### src/rtl/cg_pkg.sv
// Shared types and default parameters for the clock-gating controller.
// Auto-idle gating is built only when CG_AUTO_IDLE_EN is defined.
package cg_pkg;

    typedef enum logic [1:0] {
        CG_OFF  = 2'd0,
        CG_WAKE = 2'd1,
        CG_ON   = 2'd2
    } cg_state_e;

    localparam int CG_NUM_CH_DEF      = 4;
    localparam int CG_IDLE_W_DEF      = 8;
    localparam int CG_WAKE_CYCLES_DEF = 2;

endpackage

### src/rtl/cg_channel_fsm.sv
// One gated-clock channel: OFF/WAKE/ON FSM, wake handshake, and the optional
// idle-timeout auto-gate (compiled in with CG_AUTO_IDLE_EN).
module cg_channel_fsm
    import cg_pkg::*;
#(
    parameter int IDLE_W      = CG_IDLE_W_DEF,
    parameter int WAKE_CYCLES = CG_WAKE_CYCLES_DEF
) (
    input  logic              clk,
    input  logic              rst_n,
    input  logic              req_en,
    input  logic              wake_req,
    input  logic              busy,
    input  logic [IDLE_W-1:0] idle_thresh,
    output logic              ce,
    output logic              wake_ack
);

    localparam int WCNT_W = (WAKE_CYCLES > 1) ? $clog2(WAKE_CYCLES) : 1;
    localparam logic [WCNT_W-1:0] WCNT_LOAD = WCNT_W'(WAKE_CYCLES - 1);

    cg_state_e         state, state_nxt;
    logic [WCNT_W-1:0] wcnt, wcnt_nxt;
    logic              wake_req_q;
    logic              on_ack_q, on_ack_nxt;
    logic              idle_hit;

`ifdef CG_AUTO_IDLE_EN
    logic [IDLE_W-1:0] icnt, icnt_nxt, icnt_inc;

    function automatic logic [IDLE_W-1:0] sat_inc(input logic [IDLE_W-1:0] v);
        return (&v) ? v : v + 1'b1;
    endfunction

    // Compare the value the counter is about to take so the gate lands N+1 cycles after the last busy cycle
    assign icnt_inc = sat_inc(icnt);
    assign idle_hit = (idle_thresh != '0) && !(busy || wake_req) && (icnt_inc == idle_thresh);

    always_comb begin
        icnt_nxt = icnt_inc;
        if (state != CG_ON || state_nxt != CG_ON || busy || wake_req)
            icnt_nxt = '0;
    end

    always_ff @(posedge clk or negedge rst_n) begin
        if (!rst_n) icnt <= '0;
        else        icnt <= icnt_nxt;
    end
`else
    logic unused_idle;
    assign idle_hit    = 1'b0;
    assign unused_idle = ^idle_thresh;
`endif

    always_ff @(posedge clk or negedge rst_n) begin
        if (!rst_n) begin
            state      <= CG_OFF;
            wcnt       <= '0;
            wake_req_q <= 1'b0;
            on_ack_q   <= 1'b0;
        end else begin
            state      <= state_nxt;
            wcnt       <= wcnt_nxt;
            wake_req_q <= wake_req;
            on_ack_q   <= on_ack_nxt;
        end
    end

    always_comb begin
        state_nxt = state;
        wcnt_nxt  = wcnt;
        case (state)
            CG_OFF: begin
                if (req_en && (wake_req || busy)) begin
                    state_nxt = CG_WAKE;
                    wcnt_nxt  = WCNT_LOAD;
                end
            end
            CG_WAKE: begin
                if (!req_en)            state_nxt = CG_OFF;
                else if (wcnt == '0)    state_nxt = CG_ON;
                else                    wcnt_nxt  = wcnt - 1'b1;
            end
            CG_ON: begin
                if (!req_en || idle_hit) state_nxt = CG_OFF;
            end
            default: state_nxt = CG_OFF;
        endcase
        // A request edge while settled in ON is acknowledged one cycle later
        on_ack_nxt = (state == CG_ON) && (state_nxt == CG_ON) && wake_req && !wake_req_q;
    end

    // The wake acknowledge coincides with the final WAKE cycle, whose edge enters ON
    always_comb begin
        ce       = (state != CG_OFF);
        wake_ack = on_ack_q;
        if (state == CG_WAKE && wcnt == '0 && req_en)
            wake_ack = 1'b1;
    end

endmodule

### src/rtl/soc_clock_gate_ctrl.sv
// Multi-channel clock-gating controller: one FSM and one BUFGCE-style gate per domain.
// Define CG_AUTO_IDLE_EN to enable the per-channel idle-timeout auto-gate.
module soc_clock_gate_ctrl
    import cg_pkg::*;
#(
    parameter int NUM_CH      = CG_NUM_CH_DEF,
    parameter int IDLE_W      = CG_IDLE_W_DEF,
    parameter int WAKE_CYCLES = CG_WAKE_CYCLES_DEF
) (
    input  logic              clk_i,
    input  logic              rst_ni,
    input  logic              scan_cg_en_i,
    input  logic [NUM_CH-1:0] req_en_i,
    input  logic [NUM_CH-1:0] wake_req_i,
    output logic [NUM_CH-1:0] wake_ack_o,
    input  logic [NUM_CH-1:0] busy_i,
    input  logic [IDLE_W-1:0] idle_thresh_i,
    output logic [NUM_CH-1:0] clk_o,
    output logic [NUM_CH-1:0] gated_o
);

    logic [NUM_CH-1:0] ce;

    for (genvar g = 0; g < NUM_CH; g++) begin : g_ch
        logic en_q;

        cg_channel_fsm #(
            .IDLE_W      (IDLE_W),
            .WAKE_CYCLES (WAKE_CYCLES)
        ) u_fsm (
            .clk         (clk_i),
            .rst_n       (rst_ni),
            .req_en      (req_en_i[g]),
            .wake_req    (wake_req_i[g]),
            .busy        (busy_i[g]),
            .idle_thresh (idle_thresh_i),
            .ce          (ce[g]),
            .wake_ack    (wake_ack_o[g])
        );

        // Synchronous-CE buffer: enable captured while the root clock is low, so the output never glitches
        always_ff @(negedge clk_i or negedge rst_ni) begin
            if (!rst_ni) en_q <= 1'b0;
            else         en_q <= ce[g] | scan_cg_en_i;
        end

        assign clk_o[g] = clk_i & en_q;
    end

    assign gated_o = ~ce;

endmodule

### config.mk
export PLATFORM = asap7
export DESIGN_NAME = soc_clock_gate_ctrl
export DESIGN_NICKNAME = d
export VERILOG_FILES = /design/src/rtl/cg_pkg.sv /design/src/rtl/cg_channel_fsm.sv /design/src/rtl/soc_clock_gate_ctrl.sv
export SDC_FILE = /design/constraint.sdc
export NUM_CORES = 1
export LEC_CHECK = 0
export BUFFER_PORTS_ARGS = -buffer_cell BUFx4_ASAP7_75t_R
export CORE_AREA = 0.8 0.8 6.3 6.5
export CORNER = TC
export DETAILED_ROUTE_END_ITERATION = 6
export DIE_AREA = 0 0 7.1 7.3
export GPL_ROUTABILITY_DRIVEN = 0
export HOLD_SLACK_MARGIN = 3.0
export PLACE_DENSITY_LB_ADDON = 0.3
export SYNTH_ARGS = -nofsm -noshare
export SYNTH_HDL_FRONTEND = slang
export SYNTH_HIERARCHICAL = 1
export SYNTH_MINIMUM_KEEP_SIZE = 0
export SYNTH_SLANG_ARGS = --single-unit
### constraint.sdc
# times in ps, capacitances in fF
create_clock -name clk_i -period 438 [get_ports clk_i]
set_input_delay 65.7 -clock clk_i [delete_from_list [all_inputs] [get_ports clk_i]]
set_output_delay 65.7 -clock clk_i [all_outputs]
set_load 1 [all_outputs]
==> run_results.csv, run 1 <==
group,metric,value,unit
yosys,avgSynthCellArea,0.156,um^2
timing,worst_slack,-42.6,ps
drt,wl_m4,21,um
status,status,"finished with violations",
floorplan,io_pins,35,
global_routing,grt.total_usage,7.68,%
clock_tree,worstSkewPairLatency,81,ps
global_routing,grt_max_degree,21,
critical_path,crit_fanout,1,
power_and_ir_drop,leakage,16.3,nW
layout,drive_above_1_share,47.4,%
yosys,synth_cells,102,
critical_path,worstSetupStartpointType,"flip-flop",
flow_run,maxCapViolCount,0,
timing,tns,-163,ps
clock_tree,cts_tree,"built",
critical_path,cp.arrival,415,ps
yosys,ys_types,17,
layout,fin_cells,217,
clock_tree,cts_buffer_depth,2,
critical_path,critical-path-max-stage-delay,66,ps
power_and_ir_drop,power.total,0.000241,W
yosys,synth-seq-cells,24,
drt,drcViolationCount,0,
power_and_ir_drop,powerDensity,10400,nW/um^2
hold_path,hp-class,"primary input to flip-flop",
critical_path,path_buf_inv,1,
drt,final_antenna_net_count,0,
global_routing,grt_pass1_vias,1204,
drt,m2_length,93,um
global_routing,grt_pass1_wl,502,um
critical_path,endpoint_kind,"output port",
critical_path,worst_path_max_delay_cell,"DFFASRHQNx1",
yosys,synth_area,15.9,um^2
drt,vias,1193,
layout,nets,199,
layout,post-route-util,75.3,%
timing,hold_viol_final,0,
floorplan,die_y,7.30,um
clock_tree,numCtsBuffers,3,
placement,io_buffers,26,
drt,vias_per_cell,5.50,
clock_tree,h-tree-depth,1,
critical_path,crit_required,372,ps
layout,stdcell_area,23.3,um^2
timing,slew_violations,0,
timing,fin_skew,15.0,ps
critical_path,path_class,"flip-flop to output port",
timing,rsz0062_at_grt,"yes",
timing,setup_viol,8,
placement,hpwlAfterDp,189,um
yosys,ys_warn_count,36,
drt,finalWirelength,292,um
drt,wl_per_cell,1.35,um
clock_tree,clock-root-buffer,"BUFx2",
floorplan,die_w,7.10,um
floorplan,coreArea,30.9,um^2
floorplan,placementRows,21,
timing,relSlewSlack,62.3,%
placement,placed_area,20.6,um^2
layout,syn_to_final_growth,46.4,%
drt,wl_m3,160,um
floorplan,dieArea,51.8,um^2
timing,worst_pin_slew,121,ps
layout,insertedDiodeCount,0,
drt,drt_iter0_drc,24,
floorplan,initial_utilization,51.4,%
placement,dp.cells,189,
clock_tree,clk_pin_slew_worst_paths,115,ps
global_routing,gr-total-overflow,0,
status,violations,"negative setup slack",
critical_path,cp_top_family,"flip-flops",
power_and_ir_drop,vdd_ir_drop_max,0.00744,V
yosys,ys_seq_area_share,57.2,%
critical_path,path_cells,"NOR2x2 > BUFx6f",
drt,firstDrtPassIters,2,
final timing paths:
check / from / end / slack, ps / cells past startpoint
worst min register to register: g_ch[2].u_fsm/wake_req_q / g_ch[2].u_fsm/on_ack_q / 53 / 1
worst max-delay path: g_ch[3].en_q / clk_o[3] / -43 / 2
worst min-delay path: wake_req_i[2] / g_ch[2].u_fsm/on_ack_q / 6 / 3
min in group asynchronous: rst_ni / g_ch[3].u_fsm/state[1] / 15 / 3
max in group asynchronous: rst_ni / g_ch[2].en_q / 212 / 2
worst max register to register: g_ch[1].u_fsm/state[1] / g_ch[1].en_q / 52 / 2
cell usage in the layout, fill, tap and decap left out:
| cell type | synthesis | routed |
|---|---|---|
| INVx2 | 4 | 4 |
| INVx13 | 0 | 1 |
| INVx6 | 1 | 8 |
| OA22x2 | 4 | 4 |
| OA211x2 | 4 | 4 |
| BUFx2 | 0 | 20 |
| AND4x1 | 4 | 4 |
| OR2x2 | 4 | 4 |
| AND3x1 | 4 | 4 |
| NOR2x2 | 4 | 4 |
| NAND2x1 | 12 | 12 |
| AO21x1 | 4 | 4 |
| OA21x2 | 4 | 4 |
| NOR2x1 | 4 | 4 |
| AND4x2 | 4 | 4 |
| TIEHIx1 | 5 | 24 |
| DFFASRHQNx1 | 24 | 24 |
| OR3x1 | 4 | 4 |
| BUFx4 | 0 | 22 |
| BUFx6f | 0 | 4 |
| INVx1 | 12 | 12 |
area by class of cell:
cell class                 instances  area (um^2)
timing repair buffer              39         3.48
clock inverter                     9         1.15
tie                               24         1.05
clock buffer                       7        0.802
multi-input combinational         56         5.72
tap                               42         1.22
sequential                        24         9.10
inverter                          16        0.758
fill                             150         7.64
timing repair:
action | in CTS | in global routing
endpoints found under the setup margin | 8 | 8
gates resized for setup | 8 | 0
pin swaps | 4 | 3
setup buffers | 0 | 0
endpoints found under the hold margin | 38 | 3
hold buffers | 14 | 3
metrics by stage:
step	hold slack, ps	worst slack (ps)
after detailed placement	58.8	53.3
after global placement	58.4	55.6
final	6.09	-42.6
after CTS	3.43	-42.3
after global routing	3.74	-50.5
after floorplan	44.5	79.8
where the power goes:
| group | switching [W] | internal, W | total (W) |
|---|---|---|---|
| Combinational | 0.0000171 | 0.0000225 | 0.0000396 |
| Sequential | 0.00000895 | 0.0000599 | 0.0000689 |
| Clock | 0.0000772 | 0.0000554 | 0.000133 |
| Total | 0.000103 | 0.000138 | 0.000241 |
cell usage after synthesis:
master       instances  area share, %
INVx6                1           0.73
DFFASRHQNx1         24             57
INVx2                4            1.5
OR3x1                4            2.2
NOR2x2               4            3.7
OR2x2                4            2.2
AND4x1               4            2.6
AND3x1               4            2.2
OA22x2               4            3.7
TIEHIx1              5            1.4
OA21x2               4            2.6
NAND2x1             12            6.6
INVx1               12            3.3
AO21x1               4            2.2
NOR2x1               4            2.2
OA211x2              4            2.9
AND4x2               4            2.9
cell families after synthesis:
| kind of cell | count (synthesis) | share of synthesized area, % |
|---|---|---|
| AOI/OAI and AO/OA | 16 | 11.4 |
| buffers and inverters | 17 | 5.50 |
| DFF | 24 | 57.2 |
| other | 5 | 1.37 |
| and+or+nand+nor | 40 | 24.6 |
flip-flops by register name, indices dropped and copies added, names as in the netlist:
signal	count
g_ch.u_fsm/state	8
g_ch.en_q	4
g_ch.u_fsm/on_ack_q	4
g_ch.u_fsm/wake_req_q	4
g_ch.u_fsm/wcnt	4
worst min-delay path, cell delays in order:
cell	delay, ps
BUFx2	15
BUFx4	25
AND4x1	16
metal layers:
layer	GRT usage, %	share of wire [%]
M2	13.8	32
M3	16.2	55
M4	3.27	7.2
M5	4.57	5.5
M6	0	0
M7	0	0
(Power assumes the default switching activity.)
==> run 2, diff against run 1 <==
Settings changed: ABC_CLOCK_PERIOD_IN_PS set to 438, CORE_AREA 0.8 0.8 6.3 6.5 to 0.8 0.8 6.2 6.4, CTS_BUF_LIST set to BUFx8_ASAP7_75t_R, DIE_AREA 0 0 7.1 7.3 to 0 0 7 7.2, REMOVE_ABC_BUFFERS set to 1.
==> run_results.csv, run 2 (same netlist as run 1, synthesis figures left out) <==
group,metric,value,unit
status,status,"finished with violations",
status,violations,"negative setup slack",
power_and_ir_drop,switching_share,38.9,%
drt,wl_m3,134,um
drt,m2_length,89,um
drt,finalWirelength,255,um
critical_path,r2r_slack,78,ps
drt,top_layer,"M5",
power_and_ir_drop,p_sw,0.0000944,W
timing,worst_pin_slew,62.3,ps
layout,post-route-util,77.1,%
hold_path,hp-class,"primary input to asynchronous set/reset pin",
floorplan,io_pins,35,
flow_run,maxCapViolCount,0,
floorplan,die_y,7.20,um
critical_path,endpoint_kind,"output port",
layout,fin_cells,198,
drt,drt_iter0_drc,11,
layout,final_cell_mix,"DFFASRHQNx1, TIEHIx1, BUFx4, INVx1, NAND2x1",
global_routing,grt_pass1_wl,452,um
critical_path,worstReg2RegStart,"g_ch[2].u_fsm/state[1]",
critical_path,reg2reg_to,"g_ch[2].en_q",
critical_path,cp.arrival,384,ps
critical_path,worstSetupStartpointType,"flip-flop",
power_and_ir_drop,power.internal,0.000148,W
global_routing,grt_max_degree,25,
power_and_ir_drop,clkPwrFrac,56.7,%
global_routing,gr-total-overflow,0,
floorplan,coreArea,28.9,um^2
timing,hold_viol_final,0,
layout,largest_reg_flops,8,
placement,place_ws,52.2,ps
clock_tree,worstSkewPairLatency,64,ps
clock_tree,h-tree-depth,1,
critical_path,path_class,"flip-flop to output port",
floorplan,initial_utilization,55.1,%
power_and_ir_drop,power.total,0.000243,W
clock_tree,cts_buffer_depth,2,
power_and_ir_drop,combPwrFrac,15.1,%
clock_tree,clk_pin_slew_worst_paths,34,ps
floorplan,die_w,7,um
floorplan,placementRows,20,
timing,slew_violations,0,
timing,rsz0062_at_grt,"yes",
drt,final_antenna_net_count,0,
timing,worst_slack,-11.8,ps
clock_tree,numCtsBuffers,3,
power_and_ir_drop,vdd_ir_drop_max,0.00736,V
global_routing,grt.total_usage,7.06,%
critical_path,crit_path_start,"g_ch[3].en_q",
clock_tree,clock-root-buffer,"BUFx8",
floorplan,dieArea,50.4,um^2
drt,vias,1049,
layout,num-fill-cells,139,
clock_tree,cts_tree,"built",
power_and_ir_drop,powerDensity,10900,nW/um^2
critical_path,crit_required,372,ps
timing,fin_skew,14.3,ps
critical_path,crit_fanout,1,
global_routing,grt_pass1_vias,1151,
timing,setup_viol,8,
layout,nets,182,
layout,insertedDiodeCount,0,
drt,wl_m4,19,um
placement,dp.cells,187,
power_and_ir_drop,seqPwrFrac,28.2,%
placement,io_buffers,26,
drt,firstDrtPassIters,2,
critical_path,reg2regPathDepth,2,
clock_tree,cts_setup_buffers,0,
drt,drcViolationCount,0,
layout,drive_above_1_share,41.8,%
placement,hpwlAfterDp,194,um
power_and_ir_drop,leakage,15.6,nW
drt,vias_per_cell,5.30,
layout,top_register,"g_ch.u_fsm/state",
layout,syn_to_final_growth,39.9,%
drt,wl_per_cell,1.29,um
timing,relSlewSlack,80.5,%
-- run 2: how the worst max path moves through the flow --
stage	depth (start not counted)	to	slack [ps]
final	2	clk_o[3]	-12
after global routing	2	clk_o[3]	-17
after CTS	2	clk_o[3]	-13
after detailed placement	2	clk_o[3]	52
after global placement	2	clk_o[1]	56
after floorplan	1	clk_o[1]	80
-- run 2: layer usage --
layer,global-route usage (%),vias to the layer above
M6,0,0
M5,3.66,0
M1,-,419
M4,2.89,23
M2,13.7,556
M7,0,-
M3,14.7,51
-- run 2: cell type report --
type | instances | area [um^2] | share of cell area, %
sequential | 24 | 9.10 | 40.9
tie | 24 | 1.05 | 4.72
timing repair buffer | 22 | 2.25 | 10.1
clock buffer | 8 | 1.28 | 5.77
multi-input combinational | 56 | 5.72 | 25.7
inverter | 16 | 0.758 | 3.41
tap | 40 | 1.17 | 5.24
clock inverter | 8 | 0.933 | 4.19
-- run 2: what timing repair did --
action / CTS / global route
endpoints found under the hold margin: 0 / 0
endpoints found under the setup margin: 8 / 8
gates cloned: 0 / 0
pin swaps: 4 / 3
hold buffers: 0 / 0
resized for setup: 8 / 0
-- run 2: critical path, cell delays in order (launching register included) --
cell and delay, ps:
DFFASRHQNx1 65, NOR2x2 14, BUFx6f 17
-- run 2: power groups by stage --
stage	clock (W)	combinational (W)	sequential (W)
global route	0.000144	0.0000390	0.0000692
CTS	0.000140	0.0000370	0.0000685
global placement	0.0000366	0.0000360	0.0000697
detailed placement	0.0000366	0.0000367	0.0000700
finish	0.000138	0.0000367	0.0000685
floorplan	0.0000228	0.0000233	0.0000690
-- run 2: per-stage QoR --
step                      setup TNS (ps)  hold slack (ps)  area (um^2)
after floorplan                        0             44.5         16.7
after global placement                 0             58.5         20.6
after detailed placement               0             59.2         20.6
after CTS                          -41.9             15.2         22.2
after global routing               -59.1             14.7         22.2
final                              -39.4             13.9         22.2
==> run 3, diff against run 2 <==
Settings changed: ABC_CLOCK_PERIOD_IN_PS 438 to 535.
Clock period 438 ps to 535 ps, I/O delays scaled along.
==> run_results.csv, run 3 (same netlist as run 1, synthesis figures left out) <==
group,metric,value,unit
status,status,"completed",
flow_run,maxCapViolCount,0,
clock_tree,cts_setup_buffers,0,
critical_path,reg2reg_to,"g_ch[0].en_q",
layout,layout_commonest_cell,"BUFx4",
drt,finalWirelength,252,um
clock_tree,cts_resized,0,
layout,drive_above_1_share,41.8,%
critical_path,crit_end,"clk_o[3]",
drt,drcViolationCount,0,
timing,hold_viol_final,0,
critical_path,worstSetupStartpointType,"flip-flop",
critical_path,r2r_slack,121,ps
hold_path,hp-class,"primary input to asynchronous set/reset pin",
global_routing,grt_pass1_vias,1156,
clock_tree,cts_tree,"built",
timing,relSlewSlack,80.4,%
critical_path,crit_path_start,"g_ch[3].en_q",
clock_tree,clk_pin_slew_worst_paths,33,ps
floorplan,placementRows,20,
timing,worst_pin_slew,62.6,ps
drt,vias_per_cell,5.37,
layout,top_register,"g_ch.u_fsm/state",
layout,num-fill-cells,148,
floorplan,dieArea,50.4,um^2
layout,insertedDiodeCount,0,
timing,setup_viol,0,
drt,vias,1064,
timing,tns,0,ps
floorplan,io_pins,35,
power_and_ir_drop,powerDensity,8680,nW/um^2
placement,dp.cells,187,
critical_path,crit_fanout,1,
layout,nets,182,
layout,post-route-util,76.5,%
timing,slew_violations,0,
power_and_ir_drop,leakage,15.2,nW
clock_tree,holdBufCountCts,0,
power_and_ir_drop,power.total,0.000191,W
global_routing,grt.total_usage,6.83,%
critical_path,endpoint_kind,"output port",
drt,firstDrtPassIters,3,
drt,drt_iter0_drc,10,
critical_path,crit_required,455,ps
timing,rsz0062_at_grt,"no",
layout,fin_cells,198,
global_routing,grt_max_degree,25,
clock_tree,clock-root-buffer,"BUFx8",
clock_tree,cts_buffer_depth,2,
clock_tree,worstSkewPairLatency,63,ps
critical_path,reg2regPathDepth,2,
critical_path,worstReg2RegStart,"g_ch[0].u_fsm/state[1]",
clock_tree,h-tree-depth,1,
floorplan,die_w,7,um
placement,io_buffers,26,
placement,hpwlAfterDp,190,um
layout,syn_to_final_growth,38.8,%
power_and_ir_drop,vdd_ir_drop_max,0.00628,V
floorplan,die_y,7.20,um
layout,final_cell_mix,"BUFx4, DFFASRHQNx1, TIEHIx1, INVx1, NAND2x1",
timing,fin_skew,13.5,ps
critical_path,cp.arrival,438,ps
floorplan,coreArea,28.9,um^2
drt,final_antenna_net_count,0,
clock_tree,numCtsBuffers,3,
floorplan,initial_utilization,55.1,%
global_routing,gr-total-overflow,0,
drt,wl_per_cell,1.27,um
layout,largest_reg_flops,8,
critical_path,path_class,"flip-flop to output port",
global_routing,grt_pass1_wl,449,um
## run 3: cell count changes in the layout (fill, tap and decap cells not counted)
cell / previous run / this run
BUFx4: 22 / 26
BUFx6f: 4 / 0
## run 3: critical path, cell delays in order (launching register included)
cell and delay [ps]:
DFFASRHQNx1 62, NOR2x2 14, BUFx4 27
## run 3: how the worst min path moves through the flow
stage / start / to / slack (ps) / depth (start not counted)
CTS: rst_ni / g_ch[1].u_fsm/wake_req_q / 30 / 1
floorplan: g_ch[0].u_fsm/wake_req_q / g_ch[0].u_fsm/on_ack_q / 58 / 1
detailed placement: g_ch[2].u_fsm/wake_req_q / g_ch[2].u_fsm/on_ack_q / 59 / 1
global route: rst_ni / g_ch[3].u_fsm/wcnt / 29 / 1
finish: rst_ni / g_ch[3].u_fsm/wcnt / 28 / 1
global placement: g_ch[0].u_fsm/wake_req_q / g_ch[0].u_fsm/on_ack_q / 59 / 1
## run 3: per-stage QoR
step	setup slack, ps	area (um^2)	hold slack, ps
CTS	15.3	22.1	30.1
global route	11.5	22.1	29.1
detailed placement	86.1	20.6	59.0
floorplan	114	16.7	58.0
global placement	89.6	20.6	58.5
finish	16.9	22.1	28.2
## run 3: area by class of cell
cell class                      count  area (um^2)  share of cell area, %
Multi-Input combinational cell     56         5.72                   25.9
Tie cell                           24         1.05                   4.76
Clock buffer                        8         1.11                   5.02
Timing Repair Buffer               22         2.25                   10.2
Clock inverter                      8        0.933                   4.23
Tap cell                           40         1.17                   5.28
Sequential cell                    24         9.10                   41.2
Inverter                           16        0.758                   3.43
## run 3: per-layer routing
layer  up-vias  wire [um]  track usage (%)
M1         419          -                -
M6           0          0                0
M5           0         11             3.05
M4          22         13             2.31
M2         579         95             13.7
M7           -          0                0
M3          44        132             14.5
## run 3: power breakdown
group	switching (W)	internal [W]
Clock	0.0000552	0.0000502
Sequential	0.00000710	0.0000489
Combinational	0.0000132	0.0000169
Total	0.0000755	0.000116
